[src/rtl/button_pulse_gen.sv]
// Push-button front end: synchronises a raw bouncing button level and
// debounces it in both directions. Each accepted press produces one
// single-cycle trigger pulse for the lamp timer, plus a status level,
// a busy flag and a wrapping press counter.
module button_pulse_gen #(
    parameter int DEBOUNCE_CYCLES = 500,  // stable samples to accept a press or a release, >= 2
    parameter int CNT_W           = 8     // press_count width
) (
    input  logic             clk,
    input  logic             rstn,        // synchronous, active-high reset
    input  logic             btn_in,      // raw level, asynchronous to clk
    output logic             pulse,
    output logic             level,
    output logic             busy,
    output logic [CNT_W-1:0] press_count
);

    localparam int            DW    = $clog2(DEBOUNCE_CYCLES);
    localparam logic [DW-1:0] DLAST = DW'(DEBOUNCE_CYCLES - 1);

    typedef enum logic [1:0] {
        IDLE     = 2'd0,
        PRESS_DB = 2'd1,
        HELD     = 2'd2,
        REL_DB   = 2'd3
    } state_t;

    logic             s1;
    logic             btn_sync;
    state_t           state, state_nx;
    logic [DW-1:0]    dcnt, dcnt_nx;
    logic             pulse_nx;
    logic             level_nx;
    logic [CNT_W-1:0] count_nx;

    // Two-flop synchroniser; btn_sync is the only view of the button the FSM has.
    always_ff @(posedge clk) begin
        if (rstn) begin
            s1       <= 1'b0;
            btn_sync <= 1'b0;
        end else begin
            s1       <= btn_in;
            btn_sync <= s1;
        end
    end

    // Debounce FSM next state, counter and registered-output next values.
    always_comb begin
        state_nx = state;
        dcnt_nx  = dcnt;
        pulse_nx = 1'b0;
        level_nx = level;
        count_nx = press_count;
        unique case (state)
            IDLE: begin
                if (btn_sync) begin
                    state_nx = PRESS_DB;
                    dcnt_nx  = '0;
                end
            end
            PRESS_DB: begin
                // Any low sample throws away partial qualification.
                if (!btn_sync) begin
                    state_nx = IDLE;
                end else if (dcnt == DLAST) begin
                    state_nx = HELD;
                    pulse_nx = 1'b1;
                    level_nx = 1'b1;
                    count_nx = press_count + 1'b1;
                end else begin
                    dcnt_nx = dcnt + 1'b1;
                end
            end
            HELD: begin
                if (!btn_sync) begin
                    state_nx = REL_DB;
                    dcnt_nx  = '0;
                end
            end
            REL_DB: begin
                // A high sample here is release bounce: back to HELD without a new pulse.
                if (btn_sync) begin
                    state_nx = HELD;
                end else if (dcnt == DLAST) begin
                    state_nx = IDLE;
                    level_nx = 1'b0;
                end else begin
                    dcnt_nx = dcnt + 1'b1;
                end
            end
            default: state_nx = IDLE;
        endcase
    end

    // State, counter and output registers; busy tracks the state being entered.
    always_ff @(posedge clk) begin
        if (rstn) begin
            state       <= IDLE;
            dcnt        <= '0;
            pulse       <= 1'b0;
            level       <= 1'b0;
            busy        <= 1'b0;
            press_count <= '0;
        end else begin
            state       <= state_nx;
            dcnt        <= dcnt_nx;
            pulse       <= pulse_nx;
            level       <= level_nx;
            busy        <= (state_nx != IDLE);
            press_count <= count_nx;
        end
    end

endmodule

[config.mk]
export PLATFORM = ihp-sg13g2
export DESIGN_NAME = button_pulse_gen
export DESIGN_NICKNAME = d
export VERILOG_FILES = /design/src/rtl/button_pulse_gen.sv
export SDC_FILE = /design/constraint.sdc
export NUM_CORES = 1
export LEC_CHECK = 0
export CAP_MARGIN = 25
export CORE_ASPECT_RATIO = 1.5
export CORE_MARGIN = 24
export CORE_UTILIZATION = 35
export DETAILED_ROUTE_END_ITERATION = 16
export DONT_BUFFER_PORTS = 1
export PLACE_DENSITY_LB_ADDON = 0.05
export SLEW_MARGIN = 20
export SYNTH_ARGS = -nofsm -noshare
export SYNTH_HDL_FRONTEND = slang
export SYNTH_SLANG_ARGS = --single-unit
[constraint.sdc]
create_clock -name clk -period 1.49 [get_ports clk]
set_clock_uncertainty 0.2 [all_clocks]
set_input_delay 0.149 -clock clk [delete_from_list [all_inputs] [get_ports clk]]
set_output_delay 0.149 -clock clk [all_outputs]
set_load 0.03 [all_outputs]
======== Word level (Yosys, flattened, before mapping) ========
Index checks and enable logic that the tools add are counted.
storage, ports and cells
  register bits ........................... 24
  input port bits ......................... 3
  output and inout bits ................... 11
  word-level logic and storage cells ...... 48
operators by class
  $add $sub $neg .......................... 2
  eq/ne operators ......................... 10
  mux-type cells .......................... 19
  bitwise logic cells ..................... 2
  reductions and logical operators ........ 7
operator list
  kind                                                             number
  9-bit 2-to-1 mux                                                 5
  9-bit case mux with 4 select lines                               1
  2-bit 2-to-1 mux                                                 6
  2-bit != test, second input constant                             6
  9-bit by 1-bit adder with 9-bit output, second input constant    1
  9-bit == test, second input constant                             1
  8-bit by 1-bit adder with 8-bit output, second input constant    1
  2-bit case mux with 4 select lines                               1
  1-bit 2-to-1 mux                                                 5
  5-bit AND reduction                                              1
  2-bit == test, second input constant                             2
  4-bit AND reduction                                              1
  2-bit nonzero test                                               2
  3-bit AND reduction                                              1
  3-bit OR reduction                                               1
  2-bit by 1-bit == test with 1-bit output, second input constant  1
  2-bit zero test                                                  1
  1-bit NOT                                                        2
  1-bit case mux with 2 select lines                               1

======== Longest topological paths before layout ========
Gate-level depths: netlist (run 1).
  depth after elaboration ................. 5
  gate-level depth with buffers ........... 6

======== Least setup slack after synthesis (run 1) ========
No wires, ideal clock.
  path type ............................... register to register
  start ................................... register state[0]
  end ..................................... register press_count[6]
  library setup time ...................... 0.122 ns
  arrival ................................. 0.949 ns
  required time ........................... 1.168 ns
  setup slack ............................. 0.219 ns
  stages on the path, launching flop included .. 6
  path buffers ............................ 1
  period minus slack after synthesis ...... 1.271 ns
  cells stage by stage .................... dfrbpq_1 nand3b_1 or3_1 buf_4 nor4_2 mux2_1
between the ends
  longest elaborated chain between the ends .. 2
ends and longest elaborated chain
  what                                      RTL line  source
  start: declaration                        30        state_t state, state_nx;
  start signal: assignment                  105       state <= state_nx;
  2-bit by 1-bit == test with 1-bit output  54        unique case (state)
  3-bit AND reduction (no source line)      n/a
  end signal: assignment                    110       press_count <= count_nx;
  end: declaration                          15        output logic [CNT_W-1:0] press_count
No other way between the ends.
A chain may end at the register's enable or synchronous reset.

======== Worst setup path after layout (run 1) ========
  start ................................... register dcnt[2]
  end ..................................... register press_count[5]
between the ends
  longest elaborated chain between the ends .. 2
ends and longest elaborated chain
  what                                  RTL line  source
  start: declaration                    31        logic [DW-1:0] dcnt, dcnt_nx;
  start signal: assignment              106       dcnt <= dcnt_nx;
  9-bit == test                         65        end else if (dcnt == DLAST) begin
  3-bit AND reduction (no source line)  n/a
No other way between the ends.

==> results.json, run 1 <==
{
  "critPathSlowestCell": "or3_2",
  "finalWeightedCongestion": 0.4569,
  "postLayoutCoreUtil": 0.4151,
  "fin_ws_ps": 84.41,
  "cp-start-kind": "register",
  "stdcell_count": 185,
  "antenna_left": 0,
  "max-vdd-ir-drop_mv": 3.544,
  "rsz0062_at_grt": "false",
  "leakage_nw": 247.5,
  "place_inst": 174,
  "cts_max_level": 2,
  "slew-limit-headroom": 0.8912,
  "outcome": "finished clean",
  "ys_seq_area_frac": 0.4917,
  "syn_area_per_cell_um2": 16.72,
  "grt_max_degree": 31,
  "fin_crit_ps": 1406,
  "finalCritPeriodShare": 0.9433,
  "slew_viol_final": 0,
  "whs_ps": 65.12,
  "fmax_ghz": 0.7114,
  "dieWidth_um": 115.5,
  "drive_gt1_frac": 0.05946,
  "nNetsFinal": 190,
  "hold_violations": 0,
  "route.detailed.drc": 0,
  "rows": 26,
  "setup_tns_ps": 0,
  "cap_violations": 0,
  "placed_cell_area_um2": 2595,
  "worstPathMaxFanout": 8,
  "syn_to_final_growth_pct": 14.64,
  "power_density_nw_per_um2": 428.8,
  "arrival_ps": 1280,
  "cts_buffer_depth": 2,
  "crit_required_ps": 1370,
  "die-area_um2": 17240,
  "grt_pass1_vias": 1096,
  "cts_tree": "built",
  "ys_ff_latch": 24,
  "cts_sinks": 24,
  "grt_pass1_wl_um": 6854,
  "dp_hpwl_um": 3263,
  "cts_setup_buffers": 0,
  "first_pass_iters": 4,
  "num_vias": 1070,
  "synth_area_um2": 2391,
  "routedWlPerCell_um": 23.59,
  "drv_fanout": 0,
  "design.core.area_um2": 6604,
  "dp_slack_ps": 54.23,
  "worstSetupPathType": "reg2reg",
  "p_total_mw": 1.176,
  "initial_core_util": 0.3621,
  "tap_cells": 0,
  "crit_chain": "nand3b_1, or3_2, nor3_1, mux2_1",
  "fp.dieH_um": 149.2,
  "cts_made_buffers": 5,
  "synth_largest_area_cell": "dfrbpq_1",
  "grt_util_all_layers": 0.03590,
  "ys_warn_count": 1,
  "n_antenna_cell": 0,
  "syn_inst": 143,
  "fin_area_um2": 2742,
  "cpPeakStageDelay_ps": 290,
  "cts-root-buf": "buf_4",
  "worstSkewPairLatency_ps": 190,
  "netlist_top_cells_area": "dfrbpq_1 (49%), mux2_1 (5.3%), a21oi_1 (4.9%), nor2_1 (4.6%), o21ai_1 (4.6%)",
  "end_kind": "register",
  "synth_top_area_frac": 0.4917,
  "finalSetupViolCount": 0,
  "pin_count": 14,
  "port_buffers": 0,
  "antenna_found_initial": 0,
  "hold_class": "reg2reg",
  "path_clk_slew_ps": 40,
  "ys.flop_type": "dfrbpq_1",
  "final_cell_mix": "dfrbpq_1 (24), tiehi (24), buf_1 (17), nor2_1 (15), a21oi_1 (13)",
  "worstMarginPinSlew_ps": 272.7,
  "ys_types": 28,
  "wl_um": 4364,
  "fill_cells": 419,
  "drt_iter0_markers": 73,
  "vias_per_cell": 5.784,
  "overflow": 0
}
kinds of logic (layout without fill, tap and decap cells):
family                 after synthesis  after routing  synth area share
AND/OR/NAND/NOR                     65             65            0.2731
multiplexers                         7              7           0.05311
AO/OA/AOI/OAI                       29             29            0.1145
buffers and inverters               14             33           0.04628
flip-flops                          24             24            0.4917
other                                1             24          0.003035
XOR/XNOR                             3              3           0.01821
cell type report:
type,count,area (um^2),area share
Tie cell,24,174.2,0.06353
Clock buffer,5,72.58,0.02647
Sequential cell,24,1176,0.4289
Inverter,8,43.55,0.01588
Multi-Input combinational cell,104,1110,0.4050
Timing Repair Buffer,20,165.1,0.06022
Yosys cell counts, types with 2 or more instances:
cell type  count
nand3b_1       6
nand2_1        6
nand2b_1       2
a22oi_1        2
mux2_1         7
a21oi_1       13
inv_1          8
nand3_1        3
nor4_1         2
nor3_1         6
buf_1          4
a21o_1         2
nand4_1        7
nor4_2         2
or4_1          2
dfrbpq_1      24
or3_1          4
nor2b_1        7
xnor2_1        2
nor2_1        15
o21ai_1       12
routing by layer:
layer	GRT usage	wire, um	vias to the layer above
Metal1	-	-	589
Metal2	0.09812	2594	465
Metal3	0.05194	1676	16
Metal4	0	93	0
Metal5	0	0	-
final timing paths:
path / from / endpoint / slack [ps] / cells past startpoint
setup reg to reg: dcnt[2] / press_count[5] / 80 / 4
hold reg to reg: s1 / btn_sync / 70 / 1
setup / recovery: dcnt[2] / press_count[5] / 80 / 4
hold / removal: s1 / btn_sync / 70 / 1
sequential cells by signal (all words and copies together) (netlist names):
register	cells
dcnt	9
press_count	8
state	2
btn_sync	1
busy	1
level	1
pulse	1
s1	1
worst max-delay path, delay by kind of cell (launching register included):
| family | cells | cell delay, ps |
|---|---|---|
| DFF | 1 | 250 |
| and+or+nand+nor | 3 | 650 |
| muxes | 1 | 190 |
report_power, final:
| part | internal, mW | switching [mW] | total, mW |
|---|---|---|---|
| registers | 0.876 | 0.00667 | 0.883 |
| clock network | 0.124 | 0.134 | 0.258 |
| logic | 0.0113 | 0.0237 | 0.0350 |
timing repair:
item / CTS / global route
setup endpoints to repair: 0 / 2
hold buffers: 2 / 0
resized for setup: 0 / 2
endpoints found under the hold margin: 24 / 0
(Power assumes the default switching activity.)
==> run 2: changes to the inputs <==
Settings changed: REMOVE_ABC_BUFFERS set to 1, SETUP_SLACK_MARGIN set to 0.05.
==> run 2 against run 1 <==
  * Via count increased by 4.9%
  * Largest cell class unchanged
  * Hold slack lost 3.9 ps
  * Clock power is essentially flat
  * Final area is 1.3% higher
  * Highest routed layer unchanged
  * Largest power group unchanged
  * Maximum frequency rose by 3.3%
==> results.json, run 2 (synthesis gave the netlist of run 1 again) <==
{
  "first_pass_iters": 4,
  "grt_pass1_vias": 1093,
  "drive_gt1_frac": 0.05263,
  "crit_required_ps": 1370,
  "design.core.area_um2": 6604,
  "dp_hpwl_um": 3120,
  "antenna_left": 0,
  "multi_input_area_um2": 1110,
  "max-vdd-ir-drop_mv": 1.826,
  "grt_pass1_wl_um": 6710,
  "crit_family": "simple AND/OR/NAND/NOR gates",
  "rows": 26,
  "reg_top3": "dcnt: 9 flops, press_count: 8 flops, state: 2 flops",
  "crit_buf_inv": 0,
  "antenna_found_initial": 0,
  "place_inst": 176,
  "drt_iter0_markers": 62,
  "top_register": "dcnt",
  "cts_buffer_depth": 2,
  "postLayoutCoreUtil": 0.4203,
  "cts_max_level": 2,
  "cts-root-buf": "buf_4",
  "dp_slack_ps": 36.54,
  "path_clk_slew_ps": 50,
  "fill_cells": 429,
  "cap_violations": 0,
  "outcome": "finished clean",
  "slew-limit-headroom": 0.9050,
  "p_total_mw": 1.175,
  "seqCellArea_um2": 1176,
  "fmax_ghz": 0.7351,
  "num_vias": 1122,
  "cts_made_buffers": 5,
  "initial_core_util": 0.3621,
  "grt_max_degree": 31,
  "syn_to_final_growth_pct": 16.08,
  "fin_area_um2": 2776,
  "cts_sinks": 24,
  "placed_cell_area_um2": 2607,
  "crit_chain": "nand4_1, or3_2, nor4_2, mux2_1",
  "worstMarginPinSlew_ps": 238.2,
  "fin_crit_ps": 1360,
  "overflow": 0,
  "critPathSlowestCell": "or3_2",
  "hold_violations": 0,
  "slew_viol_final": 0,
  "dieWidth_um": 115.5,
  "wl_um": 4324,
  "hold_class": "reg2reg",
  "final_cell_mix": "dfrbpq_1 (24), tiehi (24), buf_1 (23), nor2_1 (15), a21oi_1 (13)",
  "worstPathMaxFanout": 8,
  "cpPeakStageDelay_ps": 270,
  "power_density_nw_per_um2": 423.1,
  "fin_ws_ps": 129.7,
  "vias_per_cell": 5.905,
  "port_buffers": 0,
  "grt_util_all_layers": 0.03555,
  "drv_fanout": 0,
  "n_antenna_cell": 0,
  "nNetsFinal": 195,
  "cts_tree": "built",
  "cp-start-kind": "register",
  "end_kind": "register",
  "worstSkewPairLatency_ps": 190,
  "routedWlPerCell_um": 22.76,
  "leakage_nw": 243.6,
  "route.detailed.drc": 0,
  "tap_cells": 0,
  "finalCritPeriodShare": 0.9130,
  "stdcell_count": 190,
  "pin_count": 14,
  "fp.dieH_um": 149.2,
  "rsz0062_at_grt": "false",
  "finalWeightedCongestion": 0.4601,
  "finalSetupViolCount": 0,
  "worstSetupPathType": "reg2reg",
  "die-area_um2": 17240,
  "arrival_ps": 1240,
  "whs_ps": 61.23,
  "setup_tns_ps": 0,
  "largest_register_ffs": 9
}
[run 2: metal layers]
metal	wire length [um]	GRT usage	vias up
Metal1	-	-	601
Metal2	2594	0.09978	496
Metal3	1655	0.04950	25
Metal4	74	0	0
Metal5	0	0	-
[run 2: power by group]
group / internal [mW] / switching [mW] / total (mW)
combinational: 0.0115 / 0.0234 / 0.0349
sequential: 0.876 / 0.00658 / 0.883
clock: 0.124 / 0.133 / 0.257
total: 1.01 / 0.163 / 1.17
[run 2: path summary, 6_finish.rpt]
path                              start  depth (start not counted)  slack (ps)              to
worst min-delay path                 s1                          1          60        btn_sync
worst max-delay path            dcnt[6]                          4         130  press_count[6]
worst max register to register  dcnt[6]                          4         130  press_count[6]
worst min register to register       s1                          1          60        btn_sync
[run 2: timing repair]
action | in CTS | in global routing
setup buffers | 3 | 0
gates resized for setup | 1 | 1
pin swaps | 1 | 0
endpoints found under the setup margin | 2 | 1
cloned | 0 | 0
hold buffers | 2 | 0
endpoints found under the hold margin | 24 | 0
[run 2: layout make-up]
type                       instances  area share
clock buffer                       5     0.02614
inverter                           8     0.01569
multi-input combinational        104      0.4000
sequential                        24      0.4235
tie                               24     0.06275
timing repair buffer              25     0.07190
==> run 3: changes to the inputs <==
--- a/config.mk
+++ b/config.mk
@@ -13,4 +13,5 @@
 export DONT_BUFFER_PORTS = 1
 export PLACE_DENSITY_LB_ADDON = 0.05
+export RECOVER_POWER = 50
 export REMOVE_ABC_BUFFERS = 1
 export SETUP_SLACK_MARGIN = 0.05
==> constraint.sdc (replaced) <==
create_clock -name clk -period 1.49 [get_ports clk]
set_clock_uncertainty 0.2 [all_clocks]
set_input_delay 0.0745 -clock clk [delete_from_list [all_inputs] [get_ports clk]]
set_output_delay 0.0745 -clock clk [all_outputs]
set_load 0.03 [all_outputs]
==> run 3 against run 2 <==
  * Maximum frequency down 0.78%
  * Wire length down 0.37%
  * Clock power about the same
  * Critical path depth is the same
  * Die area did not move
  * Critical endpoint is now press_count[4]
  * Largest cell class unchanged
  * Largest power group unchanged
==> results.json, run 3 (synthesis gave the netlist of run 1 again) <==
{
  "slew-limit-headroom": 0.9053,
  "leakage_nw": 243.8,
  "finalCritPeriodShare": 0.9202,
  "port_buffers": 0,
  "reg_top3": "dcnt: 9 flops, press_count: 8 flops, state: 2 flops",
  "routedWlPerCell_um": 22.67,
  "dieWidth_um": 115.5,
  "outcome": "finished clean",
  "path_clk_slew_ps": 40,
  "crit_family": "simple AND/OR/NAND/NOR gates",
  "tap_cells": 0,
  "max-vdd-ir-drop_mv": 1.826,
  "final_cell_mix": "dfrbpq_1 (24), tiehi (24), buf_1 (23), nor2_1 (15), a21oi_1 (13)",
  "end_kind": "register",
  "top_register": "dcnt",
  "setup_tns_ps": 0,
  "crit_required_ps": 1370,
  "crit_chain": "nand4_1, or3_1, nor3_1, mux2_1",
  "worstSkewPairLatency_ps": 190,
  "grt_util_all_layers": 0.03555,
  "worstSetupPathType": "reg2reg",
  "fill_cells": 431,
  "finalWeightedCongestion": 0.4601,
  "fp.dieH_um": 149.2,
  "die-area_um2": 17240,
  "wl_um": 4308,
  "overflow": 0,
  "reg2reg_depth": 4,
  "placed_cell_area_um2": 2607,
  "cpPeakStageDelay_ps": 270,
  "worstPathMaxFanout": 8,
  "cts_sinks": 24,
  "cap_violations": 0,
  "grt_max_degree": 31,
  "nNetsFinal": 195,
  "cp_num_cells": 4,
  "fin_area_um2": 2763,
  "finalSetupViolCount": 0,
  "fin_crit_ps": 1371,
  "first_pass_iters": 4,
  "slew_viol_final": 0,
  "antenna_left": 0,
  "initial_core_util": 0.3621,
  "drt_iter0_markers": 68,
  "postLayoutCoreUtil": 0.4184,
  "crit_buf_inv": 0,
  "hold_class": "reg2reg",
  "drive_gt1_frac": 0.04211,
  "arrival_ps": 1250,
  "hold_violations": 0,
  "design.core.area_um2": 6604,
  "dp_slack_ps": 36.54,
  "drv_fanout": 0,
  "cts_buffer_depth": 2,
  "fmax_ghz": 0.7294,
  "critPathSlowestCell": "or3_1",
  "cp-start-kind": "register",
  "power_density_nw_per_um2": 424.9,
  "largest_register_ffs": 9,
  "n_antenna_cell": 0,
  "route.detailed.drc": 0,
  "num_vias": 1134,
  "p_total_mw": 1.174,
  "whs_path_depth": 1,
  "worstMarginPinSlew_ps": 237.5,
  "cts_made_buffers": 5,
  "syn_to_final_growth_pct": 15.55,
  "cts_tree": "built",
  "rows": 26,
  "fin_ws_ps": 119.0,
  "antenna_found_initial": 0,
  "vias_per_cell": 5.968,
  "pin_count": 14,
  "grt_pass1_vias": 1093,
  "cts-root-buf": "buf_4",
  "grt_pass1_wl_um": 6710,
  "rsz0062_at_grt": "false",
  "dp_hpwl_um": 3120,
  "cts_max_level": 2
}
## run 3: worst paths after layout
path                start              to  slack, ps
setup reg to reg  dcnt[6]  press_count[4]        120
hold reg to reg        s1        btn_sync         60
setup / recovery  dcnt[6]  press_count[4]        120
hold / removal         s1        btn_sync         60
## run 3: stage by stage
stage | hold slack (ps) | instances
6_report | 61.22 | 190
5_1_grt | 73.15 | 190
4_1_cts | 62.00 | 186
3_5_place_dp | -54.27 | 176
3_3_place_gp | -53.92 | 176
2_1_floorplan | -72.78 | 160
## run 3: timing repair
action                                  in CTS  in global routing
hold buffers                                 2                  0
pin swaps                                    1                  0
endpoints found under the hold margin       24                  0
endpoints found under the setup margin       2                  1
resized for setup                            1                  1
setup buffers                                3                  0
## run 3: cell type report
class / count / area (um^2) / share of cell area
sequential: 24 / 1176 / 0.4255
timing repair buffer: 25 / 199.6 / 0.07223
clock buffer: 5 / 72.58 / 0.02626
inverter: 8 / 43.55 / 0.01576
tie: 24 / 174.2 / 0.06303
multi-input combinational: 104 / 1098 / 0.3972
## run 3: per-layer routing
layer   up-vias  global-route usage  routed length [um]
Metal1      603                   -                   -
Metal2      496             0.09978                2476
Metal3       35             0.04950                1665
Metal4        0                   0                 166
Metal5        -                   0                   0
## run 3: power breakdown
part	internal [mW]	switching, mW
clock network	0.124	0.132
logic	0.0115	0.0233
registers	0.876	0.00657
